**src/rtl/dct_frame_sched.sv**
```systemverilog
// Frame sequencer for dct_top: raster-to-block pixel feed and
// coefficient tagging across the fixed DCT pipeline latency.
module dct_frame_sched #(
  parameter int IMG_W = 256,
  parameter int IMG_H = 256,
  parameter int AW    = 16,
  parameter int LAT   = 147,
  parameter int BW    = 10
) (
  input  logic          clk,
  input  logic          rst,
  input  logic          start,
  output logic          mem_rd,
  output logic [AW-1:0] mem_addr,
  input  logic [7:0]    mem_data,
  output logic          dct_clr,
  output logic          dct_enb,
  output logic [7:0]    dct_data_in,
  output logic          out_valid,
  output logic [BW-1:0] out_blk,
  output logic [5:0]    out_idx,
  output logic          busy,
  output logic          done
);

  localparam int NBX = IMG_W / 8;
  localparam int NBY = IMG_H / 8;
  localparam int N   = IMG_W * IMG_H;
  localparam int XW  = (NBX > 1) ? $clog2(NBX) : 1;
  localparam int YW  = (NBY > 1) ? $clog2(NBY) : 1;
  localparam int OCW = $clog2(LAT + N + 1);

  localparam logic [XW-1:0]  X_MAX   = XW'(NBX - 1);
  localparam logic [YW-1:0]  Y_MAX   = YW'(NBY - 1);
  localparam logic [OCW-1:0] V_FIRST = OCW'(LAT);
  localparam logic [OCW-1:0] V_LAST  = OCW'(LAT + N - 1);

  typedef enum logic [2:0] {
    S_IDLE,
    S_CLR,
    S_FEED,
    S_DRAIN,
    S_FIN
  } state_t;

  state_t r_state;
  state_t w_next;

  logic [2:0]     r_c;
  logic [2:0]     r_r;
  logic [XW-1:0]  r_bx;
  logic [YW-1:0]  r_by;
  logic           r_rd_d1;
  logic           r_enb;
  logic [7:0]     r_din;
  logic [OCW-1:0] r_ocnt;
  logic [BW-1:0]  r_blk;
  logic [5:0]     r_idx;

  logic          w_feed_last;
  logic          w_valid;
  logic          w_last_out;
  logic [AW-1:0] w_row;
  logic [AW-1:0] w_col;

  // by*8+r and bx*8+c are plain bit concatenations
  assign w_row = AW'({r_by, r_r});
  assign w_col = AW'({r_bx, r_c});

  assign w_feed_last = (r_state == S_FEED) && (r_c == 3'd7)
                    && (r_r == 3'd7) && (r_bx == X_MAX)
                    && (r_by == Y_MAX);
  assign w_valid     = r_enb && (r_ocnt >= V_FIRST)
                    && (r_ocnt <= V_LAST);
  assign w_last_out  = w_valid && (r_ocnt == V_LAST);

  always_comb begin
    w_next = r_state;
    unique case (r_state)
      S_IDLE:  if (start) w_next = S_CLR;
      S_CLR:   w_next = S_FEED;
      S_FEED:  if (w_feed_last) w_next = S_DRAIN;
      S_DRAIN: if (w_last_out) w_next = S_FIN;
      S_FIN:   w_next = S_IDLE;
      default: w_next = S_IDLE;
    endcase
  end

  always_comb begin
    mem_rd      = (r_state == S_FEED);
    mem_addr    = w_row * AW'(IMG_W) + w_col;
    dct_clr     = (r_state == S_CLR);
    dct_enb     = r_enb;
    dct_data_in = r_din;
    out_valid   = w_valid;
    out_blk     = r_blk;
    out_idx     = r_idx;
    busy        = (r_state != S_IDLE);
    done        = (r_state == S_FIN);
  end

  always_ff @(posedge clk or negedge rst) begin
    if (!rst) begin
      r_state <= S_IDLE;
    end else begin
      r_state <= w_next;
    end
  end

  always_ff @(posedge clk or negedge rst) begin
    if (!rst) begin
      r_c     <= '0;
      r_r     <= '0;
      r_bx    <= '0;
      r_by    <= '0;
      r_rd_d1 <= 1'b0;
      r_enb   <= 1'b0;
      r_din   <= '0;
      r_ocnt  <= '0;
      r_blk   <= '0;
      r_idx   <= '0;
    end else if (r_state == S_FIN) begin
      r_c     <= '0;
      r_r     <= '0;
      r_bx    <= '0;
      r_by    <= '0;
      r_rd_d1 <= 1'b0;
      r_enb   <= 1'b0;
      r_din   <= '0;
      r_ocnt  <= '0;
      r_blk   <= '0;
      r_idx   <= '0;
    end else begin
      if (r_state == S_FEED) begin
        r_c <= r_c + 3'd1;
        if (r_c == 3'd7) begin
          r_r <= r_r + 3'd1;
          if (r_r == 3'd7) begin
            r_bx <= (r_bx == X_MAX) ? '0 : r_bx + 1'b1;
            if (r_bx == X_MAX)
              r_by <= (r_by == Y_MAX) ? '0 : r_by + 1'b1;
          end
        end
      end
      // RAM data lands one cycle after the read, then is registered
      r_rd_d1 <= (r_state == S_FEED);
      r_din   <= r_rd_d1 ? mem_data : 8'd0;
      if (w_next == S_FIN)
        r_enb <= 1'b0;
      else if (r_rd_d1)
        r_enb <= 1'b1;
      if (r_enb)
        r_ocnt <= r_ocnt + 1'b1;
      if (w_valid) begin
        r_idx <= r_idx + 6'd1;
        if (r_idx == 6'd63)
          r_blk <= r_blk + 1'b1;
      end
    end
  end

endmodule

```
**config.mk**
```make
export PLATFORM = ihp-sg13g2
export DESIGN_NAME = dct_frame_sched
export DESIGN_NICKNAME = d
export VERILOG_FILES = /design/src/rtl/dct_frame_sched.sv
export SDC_FILE = /design/constraint.sdc
export NUM_CORES = 1
export LEC_CHECK = 0
export BUFFER_PORTS_ARGS = -buffer_cell sg13g2_buf_2
export CAP_MARGIN = 20
export CELL_PAD_IN_SITES_DETAIL_PLACEMENT = 1
export CELL_PAD_IN_SITES_GLOBAL_PLACEMENT = 1
export CORE_MARGIN = 35
export CORE_UTILIZATION = 30
export DETAILED_ROUTE_END_ITERATION = 10
export PLACE_DENSITY = 0.56
export SLEW_MARGIN = 20
export SYNTH_ARGS = -nofsm -noshare
export SYNTH_HDL_FRONTEND = slang
export SYNTH_SLANG_ARGS = --single-unit
```
**constraint.sdc**
```tcl
create_clock -name clk -period 1.7 [get_ports clk]
set_clock_uncertainty 0.2 [all_clocks]
set_input_delay 0.34 -clock clk [delete_from_list [all_inputs] [get_ports clk]]
set_output_delay 0.34 -clock clk [all_outputs]
set_load 0.02 [all_outputs]
```
**ihp-sg13g2_excerpts/config.mk**
```make
# From ihp-sg13g2/config.mk (excerpt)
# The design's config.mk overrides what is set with ?=.
export DONT_USE_CELLS += \
sg13g2_lgcp_1 \
sg13g2_sighold \
sg13g2_slgcp_1 \
sg13g2_dfrbp_2
export CORE_MARGIN ?= 17.5
export PLACE_DENSITY ?= 0.65
export MIN_ROUTING_LAYER    ?= Metal2
export MAX_ROUTING_LAYER    ?= Metal5
```
**ihp-sg13g2_excerpts/tech.lef**
```lef
# From ihp-sg13g2/lef/sg13g2_tech.lef (excerpt)
LAYER Metal2
  TYPE ROUTING ;
  DIRECTION VERTICAL ;
  PITCH 0.48 ;
  WIDTH 0.20 ;
END Metal2
LAYER Metal3
  TYPE ROUTING ;
  DIRECTION HORIZONTAL ;
  PITCH 0.42 ;
  WIDTH 0.20 ;
END Metal3
LAYER Metal4
  TYPE ROUTING ;
  DIRECTION VERTICAL ;
  PITCH 0.48 ;
  WIDTH 0.20 ;
END Metal4
LAYER Metal5
  TYPE ROUTING ;
  DIRECTION HORIZONTAL ;
  PITCH 0.42 ;
  WIDTH 0.20 ;
END Metal5
# From ihp-sg13g2/lef/sg13g2_stdcell.lef (excerpt)
SITE CoreSite
  CLASS CORE ;
  SIZE 0.48 BY 3.78 ;
END CoreSite
```
**ihp-sg13g2_excerpts/setRC.tcl**
```tcl
# From ihp-sg13g2/setRC.tcl (excerpt)
# Resistance in kohm and capacitance in pF, per um of wire. Final timing uses extracted values instead.
set_layer_rc -layer Metal2 -resistance 2.53519E-03 -capacitance 1.69121E-04
set_layer_rc -layer Metal3 -resistance 1.54329E-03 -capacitance 1.82832E-04
set_layer_rc -layer Metal4 -resistance 6.31424E-04 -capacitance 1.66454E-04
set_layer_rc -layer Metal5 -resistance 6.84051E-04 -capacitance 8.57431E-05
set_wire_rc -signal -resistance 2.07259E-03 -capacitance 1.73072E-04
set_wire_rc -clock -resistance 2.48603E-03 -capacitance 1.44812E-04
```
**ihp-sg13g2_excerpts/cells.lib**
```liberty
/* An excerpt, not the whole library; the values are those that the flow read. Cells: for some kinds
   of gate, the type with the most total area after synthesis of the first run. It also covers part
   of the worst setup path after layout of the first run. Delay tables are given for some arcs of
   that path, cut to the rows and columns near its slews and loads. Where several tables fit an
   arc's edges, the slowest sets its delay; tables that set no delay on this path are left out. The
   other tables are samples, cut to their first index points. Other cells, attributes and tables are
   omitted. */
/* ihp-sg13g2/lib/sg13g2_stdcell_typ_1p20V_25C.lib */
library (sg13g2_stdcell_typ_1p20V_25C) {
  delay_model : table_lookup;
  capacitive_load_unit (1,pf);
  leakage_power_unit : "1pW";
  time_unit : "1ns";
  voltage_unit : "1V";
  nom_temperature : 25;
  nom_voltage : 1.2;
  operating_conditions (sg13g2_stdcell_typ_1p20V_25C) {
    process : 1;
    temperature : 25;
    voltage : 1.2;
  }
  power_lut_template (POWER_7x7ds1) {
    variable_1 : input_transition_time;
    variable_2 : total_output_net_capacitance;
  }
  lu_table_template (TIMING_DELAY_7x7ds1) {
    variable_1 : input_net_transition;
    variable_2 : total_output_net_capacitance;
  }
  power_lut_template (passive_POWER_7x1ds1) {
    variable_1 : input_transition_time;
  }
  cell (sg13g2_a221oi_1) {
    area : 14.5152;
    pin (Y) {
      direction : "output";
      function : "!((A1*A2)+(B1*B2)+C1)";
      timing () {
        related_pin : "A1";
        timing_sense : negative_unate;
        timing_type : combinational;
        when : "(A2 * B1 * !B2 * !C1)";
        cell_rise (TIMING_DELAY_7x7ds1) {
          index_1 ("0.0186, 0.0966");
          index_2 ("0.001, 0.0234, 0.039");
          values ( \
            "0.10679, 0.30735, 0.444921", \
            "0.135137, 0.3378, 0.475713" \
          );
        }
      }
    }
    pin (A1) {
      direction : "input";
      capacitance : 0.00296655;
    }
    pin (A2) {
      direction : "input";
      capacitance : 0.00300247;
    }
    pin (B1) {
      direction : "input";
      capacitance : 0.00292453;
    }
    pin (B2) {
      direction : "input";
      capacitance : 0.00302059;
    }
    pin (C1) {
      direction : "input";
      capacitance : 0.0028559;
    }
  }
  cell (sg13g2_dfrbpq_1) {
    area : 48.9888;
    cell_leakage_power : 510.516;
    pin (Q) {
      direction : "output";
      function : "IQ";
    }
    pin (CLK) {
      direction : "input";
      capacitance : 0.00276968;
      internal_power () {
        rise_power (passive_POWER_7x1ds1) {
          index_1 ("0.0186, 0.0966");
          values ( \
            "0.0110468, 0.0106605" \
          );
        }
      }
    }
    pin (D) {
      direction : "input";
      capacitance : 0.00141962;
    }
    pin (RESET_B) {
      direction : "input";
      capacitance : 0.00508666;
    }
    ff (IQ,IQN) {
      clear : "RESET_B'";
      clocked_on : "CLK";
      next_state : "D";
    }
  }
  cell (sg13g2_dfrbpq_2) {
    area : 50.8032;
    pin (Q) {
      direction : "output";
      function : "IQ";
      timing () {
        related_pin : "CLK";
        timing_sense : non_unate;
        timing_type : rising_edge;
        cell_fall (TIMING_DELAY_7x7ds1) {
          index_1 ("0.0186, 0.0966");
          index_2 ("0.001, 0.0468");
          values ( \
            "0.166796, 0.229169", \
            "0.204373, 0.266674" \
          );
        }
      }
    }
    pin (CLK) {
      direction : "input";
      capacitance : 0.00277906;
    }
    pin (D) {
      direction : "input";
      capacitance : 0.00142328;
    }
    pin (RESET_B) {
      direction : "input";
      capacitance : 0.00513072;
    }
    ff (IQ,IQN) {
      clear : "RESET_B'";
      clocked_on : "CLK";
      next_state : "D";
    }
  }
  cell (sg13g2_mux2_1) {
    area : 18.144;
    cell_leakage_power : 246.339;
    pin (X) {
      direction : "output";
      function : "(!S*A0)+(S*A1)";
    }
    pin (A0) {
      direction : "input";
      capacitance : 0.00278055;
    }
    pin (A1) {
      direction : "input";
      capacitance : 0.00288461;
    }
    pin (S) {
      direction : "input";
      capacitance : 0.00505031;
    }
  }
  cell (sg13g2_nor2_1) {
    area : 7.2576;
    cell_leakage_power : 82.9235;
    pin (Y) {
      direction : "output";
      function : "!(A+B)";
      internal_power () {
        related_pin : "B";
        rise_power (POWER_7x7ds1) {
          index_1 ("0.0186, 0.0966");
          index_2 ("0.001, 0.0234, 0.039");
          values ( \
            "0.00214703, 0.00254861, 0.00255102", \
            "0.00206685, 0.00230515, 0.00233929" \
          );
        }
      }
    }
    pin (A) {
      direction : "input";
      capacitance : 0.00304068;
    }
    pin (B) {
      direction : "input";
      capacitance : 0.00291906;
    }
  }
  cell (sg13g2_nor3_2) {
    area : 16.3296;
    pin (Y) {
      direction : "output";
      function : "!(A+B+C)";
      timing () {
        related_pin : "B";
        timing_sense : negative_unate;
        timing_type : combinational;
        cell_fall (TIMING_DELAY_7x7ds1) {
          index_1 ("0.174, 0.3294");
          index_2 ("0.001, 0.0468");
          values ( \
            "0.0680966, 0.161696", \
            "0.0881933, 0.215769" \
          );
        }
      }
    }
    pin (A) {
      direction : "input";
      capacitance : 0.00575969;
    }
    pin (B) {
      direction : "input";
      capacitance : 0.0057518;
    }
    pin (C) {
      direction : "input";
      capacitance : 0.00557185;
    }
  }
  cell (sg13g2_or4_1) {
    area : 14.5152;
    pin (X) {
      direction : "output";
      function : "(A+B+C+D)";
      timing () {
        related_pin : "D";
        timing_sense : positive_unate;
        timing_type : combinational;
        cell_fall (TIMING_DELAY_7x7ds1) {
          index_1 ("0.0186, 0.0966, 0.174");
          index_2 ("0.001, 0.0234, 0.039");
          values ( \
            "0.140717, 0.227439, 0.269335", \
            "0.166576, 0.253652, 0.295168", \
            "0.190548, 0.278023, 0.319844" \
          );
        }
      }
    }
    pin (A) {
      direction : "input";
      capacitance : 0.00258785;
    }
    pin (B) {
      direction : "input";
      capacitance : 0.00249715;
    }
    pin (C) {
      direction : "input";
      capacitance : 0.00246439;
    }
    pin (D) {
      direction : "input";
      capacitance : 0.00238229;
    }
  }
}
```
* Word-level counts from Yosys, hierarchy flattened
Index checks and enable logic that the tools add are counted.
** Word-level totals
- Bits in registers :: 62
- Bits in latches :: 0
- Bits in writable memories :: 0
- Bits in read-only memories :: 0
- Output and inout bits :: 46
- Word-level logic and storage cells :: 86
- Memories :: 0
** Cells by class
- Add/sub/neg operators :: 8
- Multipliers :: 0
- Divide/modulo/power cells :: 0
- Order comparisons :: 2
- Equality and inequality tests :: 11
- Shifts and indexed selects :: 0
- Mux-type cells :: 33
- Bitwise logic cells :: 0
- Reduce and logical (&&, ||, !) cells :: 21
** Operators with widths (count)
- $mux W5 :: 11
- $mux W17 :: 2
- $mux W10 :: 3
- $mux W3 :: 8
- $add A17 B1 Y17 const B :: 1
- $eq A17 B17 Y1 const B :: 1
- $ge A17 B8 Y1 const B :: 1
- $le A17 B17 Y1 const B :: 1
- $add A16 B8 Y16 :: 1
- $mux W8 :: 2
- $reduce_bool A2 Y1 :: 7
- $eq A3 B3 Y1 const B :: 4
- $mux W6 :: 2
- $pmux W3 S4 :: 1
- $add A10 B1 Y10 const B :: 1
- $add A5 B1 Y5 const B :: 2
- $eq A5 B5 Y1 const B :: 2
- $logic_and A1 B1 Y1 :: 7
- $add A3 B1 Y3 const B :: 2
- $add A6 B1 Y6 const B :: 1
- $eq A3 B2 Y1 const B :: 2
- $eq A6 B6 Y1 const B :: 1
- $reduce_bool A3 Y1 :: 2
- $mux W1 :: 4
- other kinds (5) :: 6

* Depth between registers and ports, before layout
Gate-level depths: netlist of the first run.
- Word-level depth :: 10
- Depth in mapped cells :: 7
- Gate-level depth less buffers :: 5

* Least setup slack after synthesis of the first run
OpenSTA, ideal clock, no wires.
- Kind :: reg2reg
- Start :: register r_ocnt[2]
- End :: register r_idx[0] (netlist: out_idx[0])
- Data arrival time :: 1.230 ns
- Required time :: 1.378 ns
- Setup slack :: 0.148 ns
- Cell stages (with the launch flop) :: 7
- Clock period less this slack :: 1.552 ns
- Cell sequence :: dfrbpq_1 > or2_1 > nor4_2 > a221oi_1 > buf_4 > nor3_1 > mux2_1
** Between the ends
- Cells in the longest elaborated chain, start to end :: 4
- Elaborated cells between the ends (all ways) :: 5
- Those cells by class :: order compare (2); reduce/logical (3)
** RTL lines
- from (decl) :: RTL line 56 : logic [OCW-1:0] r_ocnt;
- from (signal assigned) :: RTL line 153 : r_ocnt <= r_ocnt + 1'b1;
- $ge A17 B8 Y1 :: RTL line 73 : assign w_valid = r_enb && (r_ocnt >= V_FIRST)
- $logic_and A1 B1 Y1 :: RTL line 73
- $logic_and A1 B1 Y1 (*) :: RTL line 74 : && (r_ocnt <= V_LAST);
- via out_valid :: RTL line 19 : output logic out_valid,
- $reduce_bool A2 Y1 (no line) (*)
- to (signal assigned) :: RTL line 155 : r_idx <= r_idx + 6'd1;
- to (decl) :: RTL line 58 : logic [5:0] r_idx;
Mark *: on every way through the listed nets, which the timed path passes. The rest lies on a longest branch.
A chain may end at the register's enable or synchronous reset.

* Final worst setup path of the first run
- Start :: register r_ocnt[5]
- End :: output out_valid
** Between the ends
- Cells in the longest elaborated chain, start to end :: 3
- Elaborated cells between the ends (all ways) :: 4
- Those cells by class :: order compare (2); reduce/logical (2)
** RTL lines (RTL line)
- $ge A17 B8 Y1 :: 73
- $logic_and A1 B1 Y1 :: 73
- $logic_and A1 B1 Y1 (*) :: 74
- to (decl) :: 19
Every way passes the cells marked *; elsewhere a longest branch is shown, timed or not.

* Cells and area after synthesis of the first run, for the excerpt's cell types
** Cells by type
- dfrbpq_1 :: count 62, area of all instances 3037.3 um^2
- nor2_1 :: count 59, area of all instances 428.2 um^2
- mux2_1 :: count 18, area of all instances 326.6 um^2
- or4_1 :: count 2, area of all instances 29.0 um^2
- a221oi_1 :: count 1, area of all instances 14.5 um^2
- other types (25) :: count 185, area of all instances 2008.5 um^2
- all cells :: count 327, area of all instances 5844.1 um^2

* Cell delays on the worst setup path of the routed design of the first run
Loads are pin plus wire capacitance. Wire resistance can move a delay away from a plain table lookup.
** Start of the path
- Kind :: reg2out
- Launch clock arrival :: 0.2915 ns
** Arcs
- dfrbpq_2 :: timing arc CLK -> Q, edge in and out rise -> fall, wire delay to the input 0.0000 ns, slew at the input 0.0268 ns, load 0.0151 pF, arc delay 0.1898 ns
- or2_1 :: timing arc B -> X, edge in and out fall -> fall, wire delay to the input 0.0002 ns, slew at the input 0.0362 ns, load 0.0161 pF, arc delay 0.1369 ns
- or4_1 :: timing arc D -> X, edge in and out fall -> fall, wire delay to the input 0.0002 ns, slew at the input 0.0660 ns, load 0.0048 pF, arc delay 0.1711 ns
- a221oi_1 :: timing arc A1 -> Y, edge in and out fall -> rise, wire delay to the input 0.0001 ns, slew at the input 0.0466 ns, load 0.0144 pF, arc delay 0.2370 ns
- nor3_2 :: timing arc B -> Y, edge in and out rise -> fall, wire delay to the input 0.0002 ns, slew at the input 0.2373 ns, load 0.0097 pF, arc delay 0.0966 ns
- buf_2 :: timing arc A -> X, edge in and out fall -> fall, wire delay to the input 0.0002 ns, slew at the input 0.0642 ns, load 0.0244 pF, arc delay 0.1137 ns
** End of the path
- Data arrival time :: 1.2380 ns
- Required time :: 1.1600 ns
- Setup slack :: -0.0780 ns

==> out/results.txt, run 1 <==
The run finished, with violations left. The checks that failed: max-fanout violations, negative setup slack. The ratio of total power to cell area was 516 mW/mm2; the area of the die was 0.0439 mm2. The sum of buffers and inverters on the critical path works out to 1.

The port buffer count works out to 56. In the layout the commonest cells are 64 x sg13g2_buf_2, 59 x sg13g2_nor2_1, 55 x sg13g2_buf_1, 54 x sg13g2_dfrbpq_1, 19 x sg13g2_nand4_1. For this run, the slowest stage of the critical path takes 0.24 ns.

The number of warning messages in the yosys log came out at 1. The number of violations reported at the end of detailed-routing iteration 0 came out at 96. Number of max-fanout violations in the final report: 1.

Averaged over all synthesized cells, the footprint is 17.9 um2. The number of max-cap violations is 0, and the fmax is 562 MHz. The count of final max-slew check failures is 0, and the first-pass GRT wire length is 19.8 mm. The number of unique standard cell types used by synthesis is 30, and the post-layout worst setup margin is -0.0780 ns. The sequential cell area fraction in the yosys report was 0.520.

CTS placed an instance of sg13g2_buf_8 at the clock tree root. At the pin with the least slew margin, the transition time is 0.312 ns. Measured along the y axis, the die boundary spans 210 um. Flip-flop and latch count after synthesis: 62. For the worst-skew pair, the clock arrives at the later sink with an insertion delay of 0.30 ns. Largest net degree at the start of global routing: 17. Wire segments on Metal4 add up to 63 um in the final route.

The slowest stage of the critical path belongs to the cell sg13g2_a221oi_1. Setup repair after global routing could not meet its margin everywhere. The detailed router placed 2675 vias in this run. Summing all multi-input logic gate instances after layout gives 0.00258 mm2. The share of layout cells above drive strength 1 is 0.225, and the wire length on Metal2 is 7.14 mm. Wires add up to 12.9 mm.

The worst setup path is captured at an output port. OpenSTA, run right after detailed placement, puts the worst setup slack at 0.0842 ns. Summed over all layers, the global routing overflow is 0. TritonCTS built the clock tree. Total power for the finished layout comes to 3.95 mW.

After detailed routing, the number of vias per cell comes to 5.78. The Metal3 wirelength from detailed routing was 5.70 mm. The net count of the finished layout is 474. In the synthesized netlist, the number of instances is 327. The total global-route track usage is 0.0398.

The via count of the first global-routing pass is 2899, and the total half-perimeter wirelength after legalization and detailed placement is 10.0 mm. Dividing the detail-routed wire length by the instance count gives 27.9 um. The flow inserted 0 tap cells.

Grouping stages by cell kind, the critical path spends the most delay in simple AND/OR/NAND/NOR gates. The tools report the number of setup violations in the final report as 1. The overall die width was 210 um.

After synthesis, the cell types taking the most area are sg13g2_dfrbpq_1 52%, sg13g2_nor2_1 7.3%, sg13g2_mux2_1 5.6%. The number of inserted diodes is 0. The ratio of final minimum period to clock period works out to 1.05. The critical path goes through or2_1 > or4_1 > a221oi_1 > nor3_2 > buf_2. Summing all flip-flop and latch instances after layout gives 0.00305 mm2. Number of levels in the clock H-tree: 4.

The area growth from synthesis to layout is 31.1%. In this run, CTS created clock tree buffers numbering 17. The post-layout minimum cycle time was 1.78 ns. During I/O placement, the number of pins put on the boundary was 57. The tools report the effective utilization at floorplan as 0.309.

The net count after synthesis came out at 338. In this run the deepest clock path goes through 2 buffers. The first TritonRoute pass finished after 4 iterations. The leading register cell type out of synthesis was sg13g2_dfrbpq_1.

Counting every sink on the clock net gives 62. The run gives 0.00584 mm2 as the netlist area before placement. The category of the critical setup timing path is flip-flop to output port. For the worst slew slack as a fraction of its limit, the log shows 0.876. The initialized floorplan defines 36 standard-cell rows.

The tools report the smallest hold slack as 0.0845 ns. The finished cells cover 0.00766 mm2. In this run the worst path has a maximum fanout of 3.

The tools report the final count of hold timing violations as 0. The run gives 0 as the count of nets left with antenna violations after detail routing. The layout has 1320 filler cells.

The share of Yosys cell area claimed by the top area cell type came out at 0.520. After detailed placement, the total cell area comes to 0.00657 mm2. After detailed routing, the number of remaining DRC violations is 0.

The worst hold-check path type was primary input to flip-flop. IR analysis of the VDD net gives a maximum drop of 0.00530 V. The worst setup path is launched from a flip-flop. The global placer's final weighted congestion was 0.505; the total core area was 0.0189 mm2. After clock tree synthesis, the clock-pin slew on the worst setup and hold paths is 0.03 ns. At the worst endpoint, the required time is 1.16 ns.

Number of antenna violations at the first check in global routing: 0. The run gives 713 nW as the leakage power total. The library cell occupying the most area in the post-synthesis netlist is sg13g2_dfrbpq_1. STA puts the critical path data arrival time at 1.24 ns. The library cell used most frequently in the layout, excluding fill and tap cells, is sg13g2_buf_2.
## timing repair
action,in CTS,in global routing
hold buffers,8,0
endpoints found under the setup margin,1,3
pin swaps,10,4
gates resized for setup,12,5
endpoints found under the hold margin,8,0
setup buffers,17,3
## through the flow
stage / TNS (ns) / instances / utilization
global placement: 0 / 418 / 0.347
global route: -0.354 / 463 / 0.405
finish: -0.0780 / 463 / 0.405
detailed placement: 0 / 418 / 0.347
floorplan: 0 / 327 / -
CTS: -0.122 / 462 / 0.403
## cell usage after synthesis (all sizes together), types with 3 or more instances
master	instances
nand2	13
nand3	11
nor4	13
and2	17
a21oi	5
nor2	59
nor3	15
xor2	16
and3	4
nand2b	3
xnor2	14
and4	6
dfrbpq	62
buf	13
inv	11
nand4	19
nor2b	16
o21ai	3
mux2	18
## worst paths after layout
check / to / cells after the start / start / slack [ns]
max: out_valid / 5 / r_ocnt[5] / -0.08
min: r_state[0] / 3 / start / 0.08
max reg2reg: out_idx[0] / 11 / r_ocnt[9] / 0.02
min reg2reg: dct_enb / 2 / r_rd_d1 / 0.11
max in group asynchronous: r_ocnt[5] / 3 / rst / 0.78
min in group asynchronous: r_bx[2] / 1 / rst / 0.09
## tightest hold or removal path: cells and delay by family
kind / cells / cell delay [ns]
buf+inv: 1 / 0.07
compound gates: 2 / 0.13
## logic make-up after synthesis
kind of cell / after synthesis / synth area share
AOI/OAI and AO/OA: 10 / 0.0177
and+or+nand+nor: 181 / 0.290
xor gates and xnor gates: 30 / 0.0745
DFF: 62 / 0.520
muxes: 18 / 0.0559
buffers and inverters: 26 / 0.0419
## registers in the layout, summed over array words and instances (netlist names)
register     cells
dct_data_in      8
r_c              3
r_bx             5
r_rd_d1          1
out_idx          6
dct_enb          1
out_blk         10
r_state          3
r_by             5
r_ocnt          17
r_r              3
## final cells by class
| cell class | count | area share |
|---|---|---|
| Sequential cell | 62 | 0.398 |
| Multi-Input combinational cell | 239 | 0.337 |
| Timing Repair Buffer | 132 | 0.158 |
| Clock buffer | 17 | 0.0978 |
| Inverter | 11 | 0.00781 |
| Clock inverter | 2 | 0.00142 |
## power by group
| part | internal (mW) | total [mW] | switching (mW) |
|---|---|---|---|
| logic | 0.0282 | 0.0621 | 0.0338 |
| clock network | 1.41 | 1.94 | 0.530 |
| registers | 1.95 | 1.95 | 0.00138 |
## layer usage
layer	track usage	vias to the layer above	share of wire
Metal5	0	-	0
Metal3	0.0649	16	0.44
Metal4	0	0	0.0049
Metal2	0.0976	1212	0.55
Metal1	-	1447	-
Power figures use the tool's default switching activity.
==> run 2: changes to the inputs <==
--- a/config.mk
+++ b/config.mk
@@ -12,7 +12,7 @@
 export CORE_MARGIN = 35
 export CORE_UTILIZATION = 30
 export DETAILED_ROUTE_END_ITERATION = 10
-export PLACE_DENSITY = 0.56
+export PLACE_DENSITY_LB_ADDON = 0.2
 export SLEW_MARGIN = 20
 export SYNTH_ARGS = -nofsm -noshare
 export SYNTH_HDL_FRONTEND = slang
==> run 2 against run 1 <==
The run still ends with max-fanout violations, negative setup slack unresolved. Critical path depth unchanged. Largest cell class unchanged. Critical path type unchanged. Clock power hardly changed. Wire length increased by 5.0%.
==> out/results.txt, run 2 (synthesized netlist as in run 1, its figures left out) <==
For the endpoint arrival time on the critical path, the log shows 1.24 ns (about the same). Critical path startpoint: r_ocnt[10] (was r_ocnt[5]). The effective utilization at floorplan came out at 0.309 (unchanged). The share of layout cells above drive strength 1 is 0.241 (was 0.225), and the area after detailed placement is 0.00668 mm2 (was 0.00657 mm2). Setup repair after global routing could not meet its margin everywhere. The fmax is 562 MHz (about the same), and the number of violations reported at the end of detailed-routing iteration 0 is 130 (was 96).

The number of buffers added by the clock tree synthesis step was 17 (unchanged); the number of max-fanout violations in the final report was 1 (unchanged). The logs give 709 nW (was 713 nW) for the leakage power total and 480 (was 474) for the net total in the final layout. Register with the most flip-flops: r_ocnt (unchanged). The remaining design rule violation count is 0 (unchanged). The element type at the critical path end is an output port (unchanged). The post-detailed-route via-to-cell ratio is 5.73 (was 5.78).

The ratio of final minimum period to clock period was 1.05 (about the same). The category of the critical setup timing path was flip-flop to output port (unchanged). The worst hold-check path type is primary input to flip-flop (unchanged). The run gives 0 (unchanged) as the number of max-cap violations.

The final non-filler cell total was 469 (was 463); the smallest hold slack was 0.0861 ns (was 0.0845 ns). The run gives 17 (unchanged) as the largest net degree at the start of global routing. The overall die width came out at 210 um (unchanged).

The number of clock sinks seen by CTS was 62 (unchanged); the final count of hold timing violations was 0 (unchanged). The critical-path maximum fanout is 3 (unchanged), and the worst slew slack as a fraction of its limit is 0.876 (about the same). The remaining global-route overflow is 0 (unchanged). Commonest non-fill, non-tap cells in the layout: 65 x sg13g2_buf_2, 59 x sg13g2_nor2_1, 56 x sg13g2_dfrbpq_1, 56 x sg13g2_buf_1, 19 x sg13g2_nand4_1 (was 64 x sg13g2_buf_2, 59 x sg13g2_nor2_1, 55 x sg13g2_buf_1, 54 x sg13g2_dfrbpq_1, 19 x sg13g2_nand4_1). For the total half-perimeter wirelength after legalization and detailed placement, the log shows 10.2 mm (was 10.0 mm). TritonCTS built the clock tree. Number of inserted diodes: 0 (unchanged). Capturing point of the worst reg2reg path: out_idx[0] (unchanged). The number of setup violations in the final report was 1 (unchanged). Violated checks: max-fanout violations, negative setup slack (unchanged). The hold path depth came out at 3 (unchanged). For the count of nets left with antenna violations after detail routing, the log shows 0 (unchanged). For the routed wire length, the log shows 13.6 mm (was 12.9 mm). The post-detailed-route wirelength per cell is 28.9 um (was 27.9 um). For the iteration count of the initial detailed-routing pass, the log shows 4 (unchanged).

The endpoint of the most critical setup path was out_valid (unchanged). Total number of vias: 2688 (was 2675). Buffer type at the clock tree root: sg13g2_buf_8 (unchanged). The run gives 0.00781 mm2 (was 0.00766 mm2) as the post-layout instance area. The clock insertion delay at the later pin of the skew report came out at 0.30 ns (about the same).

The number of I/O pins is 57 (unchanged). The layout overhead on the synthesized area is 33.7% (was 31.1%). The post-layout minimum cycle time works out to 1.78 ns (about the same). Port buffer count: 56 (unchanged). For the buffer depth of the longest clock path, the log shows 2 (unchanged). The critical path startpoint category is a flip-flop (unchanged). The vertical die dimension is 210 um (unchanged). The startpoint of the worst register-to-register path was r_ocnt[10] (was r_ocnt[9]). For the total core area, the log shows 0.0189 mm2 (unchanged). The ratio of total power to cell area came out at 506 mW/mm2 (was 516 mW/mm2). The most common cell after layout, fill and taps aside is sg13g2_buf_2 (unchanged). The pin slew with the least headroom to its limit is 0.312 ns (about the same), and the worst reg-to-reg setup slack is 0.01 ns (was 0.02 ns). Post-layout worst setup margin: -0.0780 ns (about the same). The logs give 0.0418 (was 0.0398) for the total global-route track usage and 3.95 mW (about the same) for the overall power after layout.

The site row count is 36 (unchanged), and the number of flip-flops under the largest register name is 17 (unchanged). The maximum resistive drop on vdd was 0.00943 V (was 0.00530 V); the via count of the first global-routing pass was 2992 (was 2899). The tools report the number of antenna violations at the first check in global routing as 0 (unchanged). For the first-pass GRT wire length, the log shows 21.2 mm (was 19.8 mm). The total placed cells including tap cells was 425 (was 418); the count of final max-slew check failures was 0 (unchanged).

The area of the die is 0.0439 mm2 (unchanged), and the required time of the critical path is 1.16 ns (about the same). Tapcell count: 0 (unchanged). The logs give 0.0463 ns (was 0.0842 ns) for the worst-case setup slack after placement and 0.505 (about the same) for the global placer's final weighted congestion. The number of cell instances on the worst register-to-register path was 11 (unchanged).

The run finished, with violations left. The run gives 4 (unchanged) as the number of levels in the clock H-tree. CTS clock-pin slew for the worst setup and hold paths: 0.03 ns (about the same).
[run 2: cell count changes in the layout (fill, tap and decap cells not counted), sizes merged]
| cell | delta |
|---|---|
| buf | +6 |
[run 2: power breakdown]
part	switching (mW)	internal (mW)
logic	0.0338	0.0279
registers	0.00113	1.95
clock network	0.530	1.41
total	0.565	3.38
[run 2: repair_timing]
action,CTS,global route
hold endpoints to repair,8,0
setup buffers,19,3
hold buffers,8,0
setup endpoints to repair,1,18
pin swaps,11,8
gates resized for setup,10,12
[run 2: final cells by class]
class                      count  area, um2
sequential                    62       3050
clock inverter                 2       10.9
fill                        1302      11100
inverter                      11       59.9
multi-input combinational    239       2640
clock buffer                  17        749
timing repair buffer         138       1300
[run 2: worst min path at each step]
stage                           from    endpoint  slack, ns
after global routing           start  r_state[0]       0.09
after detailed placement  r_state[2]  r_state[1]       0.10
after floorplan           r_state[2]  r_state[1]       0.07
after CTS                      start  r_state[0]       0.07
final                          start  r_state[0]       0.09
after global placement    r_state[2]  r_state[1]       0.09
[run 2: critical path, cell delays in order (launching register included)]
cell and delay, ns:
sg13g2_dfrbpq_1 0.19, sg13g2_nor4_2 0.19, sg13g2_and3_1 0.16, sg13g2_a221oi_1 0.12, sg13g2_nor3_2 0.14, sg13g2_buf_2 0.13
[run 2: through the flow]
step                      utilization  TNS, ns
after detailed placement        0.352        0
after CTS                       0.409  -0.0992
after floorplan                     -        0
after global placement          0.352        0
after global routing            0.412   -0.637
final                           0.412  -0.0780
[run 2: metal layers]
metal / routed length [um] / vias to the layer above / part of all wire / GRT usage
Metal1: - / 1462 / - / -
Metal2: 7620 / 1217 / 0.56 / 0.105
Metal5: 0 / - / 0 / 0
Metal3: 5870 / 9 / 0.43 / 0.0659
Metal4: 66 / 0 / 0.0049 / 0
==> run 3: changes to the inputs <==
--- a/config.mk
+++ b/config.mk
@@ -5,13 +5,13 @@
 export SDC_FILE = /design/constraint.sdc
 export NUM_CORES = 1
 export LEC_CHECK = 0
-export BUFFER_PORTS_ARGS = -buffer_cell sg13g2_buf_2
 export CAP_MARGIN = 20
 export CELL_PAD_IN_SITES_DETAIL_PLACEMENT = 1
 export CELL_PAD_IN_SITES_GLOBAL_PLACEMENT = 1
 export CORE_MARGIN = 35
 export CORE_UTILIZATION = 30
 export DETAILED_ROUTE_END_ITERATION = 10
+export DONT_BUFFER_PORTS = 1
 export PLACE_DENSITY_LB_ADDON = 0.2
 export SLEW_MARGIN = 20
 export SYNTH_ARGS = -nofsm -noshare
==> run 3 against run 2 <==
The flow finishes with violations (negative hold slack, max-fanout violations, negative setup slack). Cell count fell by 14%. Via count fell by 7.5%. Core utilization fell by 3.3 points. Register-to-register slack improved by 0.06 ns. Count of clock-buffer cells in the layout did not move. Total power fell by 0.41%. Critical path type unchanged. Critical endpoint unchanged. Largest power group unchanged.
==> out/results.txt, run 3 (synthesized netlist as in run 1, its figures left out) <==
The run finished, with violations left. Violated checks: negative hold slack, max-fanout violations, negative setup slack (was max-fanout violations, negative setup slack). The via count of the first global-routing pass was 2724 (was 2992). The overall die width works out to 210 um (unchanged). The net total in the final layout is 414 (was 480), and the endpoint arrival time on the critical path is 1.23 ns (was 1.24 ns). The port buffer count is 0 (was 56).

The area after detailed placement came out at 0.00607 mm2 (was 0.00668 mm2). The iteration count of the initial detailed-routing pass was 4 (unchanged). Worst-path cell chain: or2_1 > or4_1 > a221oi_1 > nor3_2 > buf_8 (was nor4_2 > and3_1 > a221oi_1 > nor3_2 > buf_2). The number of buffers added by the clock tree synthesis step is 17 (unchanged). The routed wire length was 12.9 mm (was 13.6 mm); the smallest hold slack was -0.0402 ns (was 0.0861 ns). The tools report the effective utilization at floorplan as 0.309 (unchanged).

The CTS clock-pin slew for the worst setup and hold paths works out to 0.03 ns (about the same). The final count of hold timing violations is 36 (was 0), and the worst-case setup slack after placement is 0.0281 ns (was 0.0463 ns). The largest net degree at the start of global routing is 39 (was 17). Setup repair after global routing could not meet its margin everywhere. The maximum resistive drop on vdd is 0.0105 V (was 0.00943 V), and the number of max-fanout violations in the final report is 1 (unchanged).

The critical path's largest stage delay is 0.23 ns (was 0.19 ns). The post-detailed-route wirelength per cell works out to 32.0 um (was 28.9 um). The tools report the fmax as 566 MHz (was 562 MHz). The tools report the area of the die as 0.0439 mm2 (unchanged). The family with the most delay on the worst path was simple AND/OR/NAND/NOR gates (unchanged).

For the number of setup violations in the final report, the log shows 1 (unchanged). The logs give 403 (was 469) for the final non-filler cell total and 4 (unchanged) for the number of levels in the clock H-tree. The run gives 0 (unchanged) as the number of inserted diodes. The post-detailed-route via-to-cell ratio is 6.17 (was 5.73), and the layout overhead on the synthesized area is 23.1% (was 33.7%).

For the count of nets left with antenna violations after detail routing, the log shows 0 (unchanged). The tools report the sum of Metal4 wire segment lengths after detailed routing as 78 um (was 66 um). The site row count is 36 (unchanged), and the total placed cells including tap cells is 361 (was 425). For the buffer depth of the longest clock path, the log shows 2 (unchanged). Commonest non-fill, non-tap cells in the layout: 58 x sg13g2_nor2_1, 57 x sg13g2_dfrbpq_1, 52 x sg13g2_buf_1, 19 x sg13g2_nand4_1, 18 x sg13g2_mux2_1 (was 65 x sg13g2_buf_2, 59 x sg13g2_nor2_1, 56 x sg13g2_dfrbpq_1, 56 x sg13g2_buf_1, 19 x sg13g2_nand4_1). The number of flip-flops under the largest register name was 17 (unchanged).

Worst-path cell with the longest stage delay: sg13g2_a221oi_1 (was sg13g2_dfrbpq_1). The tools report the post-layout worst setup margin as -0.0679 ns (was -0.0780 ns). The logs give 9.24 mm (was 10.2 mm) for the total half-perimeter wirelength after legalization and detailed placement and 7.00 mm (was 7.62 mm) for the wire length on Metal2.

The tools report the number of max-cap violations as 0 (unchanged). The register with the most flip-flops was r_ocnt (unchanged). The logs give 0.0390 (was 0.0418) for the total global-route track usage and 0 (unchanged) for the number of antenna violations at the first check in global routing. The run gives 0 (unchanged) as the tapcell count.

The clock insertion delay at the later pin of the skew report came out at 0.30 ns (about the same). The remaining global-route overflow was 0 (unchanged). For the worst slew slack as a fraction of its limit, the log shows 0.877 (was 0.876).

The category of the critical setup timing path is flip-flop to output port (unchanged). TritonCTS built the clock tree. Critical-path maximum fanout: 3 (unchanged). The tools report the critical path startpoint category as a flip-flop (unchanged). The Metal3 wirelength from detailed routing came out at 5.82 mm (was 5.87 mm). The post-layout instance area came out at 0.00720 mm2 (was 0.00781 mm2). The first-pass GRT wire length is 19.3 mm (was 21.2 mm), and the setup TNS after final layout is -0.0679 ns (was -0.0780 ns). The vertical die dimension came out at 210 um (unchanged).

The global placer's final weighted congestion was 0.506 (was 0.505). The total number of vias was 2486 (was 2688). Leakage power total: 747 nW (was 709 nW). The most common cell after layout, fill and taps aside is sg13g2_nor2_1 (was sg13g2_buf_2). The element type at the critical path end is an output port (unchanged). The number of I/O pins was 57 (unchanged). The sum of buffers and inverters on the critical path works out to 1 (unchanged). The tools report the buffer type at the clock tree root as sg13g2_buf_8 (unchanged). The post-layout minimum cycle time is 1.77 ns (was 1.78 ns), and the number of violations reported at the end of detailed-routing iteration 0 is 62 (was 130).

The tools report the number of clock sinks seen by CTS as 62 (unchanged). Ratio of final minimum period to clock period: 1.04 (was 1.05). The tools report the required time of the critical path as 1.16 ns (about the same). The worst hold-check path type was primary input to async pin (was primary input to flip-flop). The ratio of total power to cell area was 547 mW/mm2 (was 506 mW/mm2). The share of layout cells above drive strength 1 was 0.117 (was 0.241); the count of final max-slew check failures was 0 (unchanged).

The total core area was 0.0189 mm2 (unchanged); the remaining design rule violation count was 0 (unchanged). The pin slew with the least headroom to its limit is 0.308 ns (was 0.312 ns).
run 3: path summary, 6_finish.rpt:
check | cells after the start | start | slack, ns | end
setup reg to reg | 7 | r_ocnt[12] | 0.07 | out_idx[2]
hold / removal | 0 | rst | -0.04 | r_bx[2]
hold reg to reg | 1 | r_state[2] | 0.11 | r_state[1]
max in group asynchronous | 3 | rst | 0.50 | out_blk[4]
min in group clk | 1 | r_state[2] | 0.11 | r_state[1]
setup / recovery | 5 | r_ocnt[6] | -0.07 | out_valid
run 3: per-stage QoR:
| step | total power [mW] | utilization | hold WS [ns] |
|---|---|---|---|
| floorplan | 1.97 | - | 0.0746 |
| detailed placement | 1.98 | 0.320 | 0.109 |
| finish | 3.93 | 0.380 | -0.0402 |
| global placement | 1.98 | 0.320 | 0.102 |
| CTS | 3.97 | 0.376 | 0.000178 |
| global route | 4.04 | 0.380 | 0.00451 |
run 3: repair_timing:
action                                  in CTS  in global routing
setup buffers                                7                  3
hold buffers                                11                  0
resized for setup                           11                  8
endpoints found under the setup margin       1                 20
endpoints found under the hold margin       31                  0
pin swaps                                    8                  4
run 3: cell type report:
cell class	count	area [um2]
clock buffer	17	749
fill	1293	11700
inverter	11	59.9
multi-input combinational	239	2640
clock inverter	2	10.9
sequential	62	3050
timing repair buffer	72	688
run 3: metal layers:
layer	vias to the layer above	share of wire	track usage
Metal5	-	0	0
Metal4	0	0.0060	0
Metal3	17	0.45	0.0628
Metal2	1149	0.54	0.0965
Metal1	1320	-	-
run 3: worst reg2reg max path, stage delays in order, from the launching register on:
cell and delay, ns:
sg13g2_dfrbpq_2 0.19, sg13g2_nor4_2 0.19, sg13g2_and3_1 0.16, sg13g2_a221oi_1 0.11, sg13g2_buf_1 0.17, sg13g2_buf_8 0.12, sg13g2_nor4_1 0.17, sg13g2_mux2_1 0.20
run 3: power by group:
group	total [mW]	internal, mW	switching, mW
registers	1.96	1.95	0.00856
clock network	1.95	1.41	0.538
logic	0.0297	0.0178	0.0119
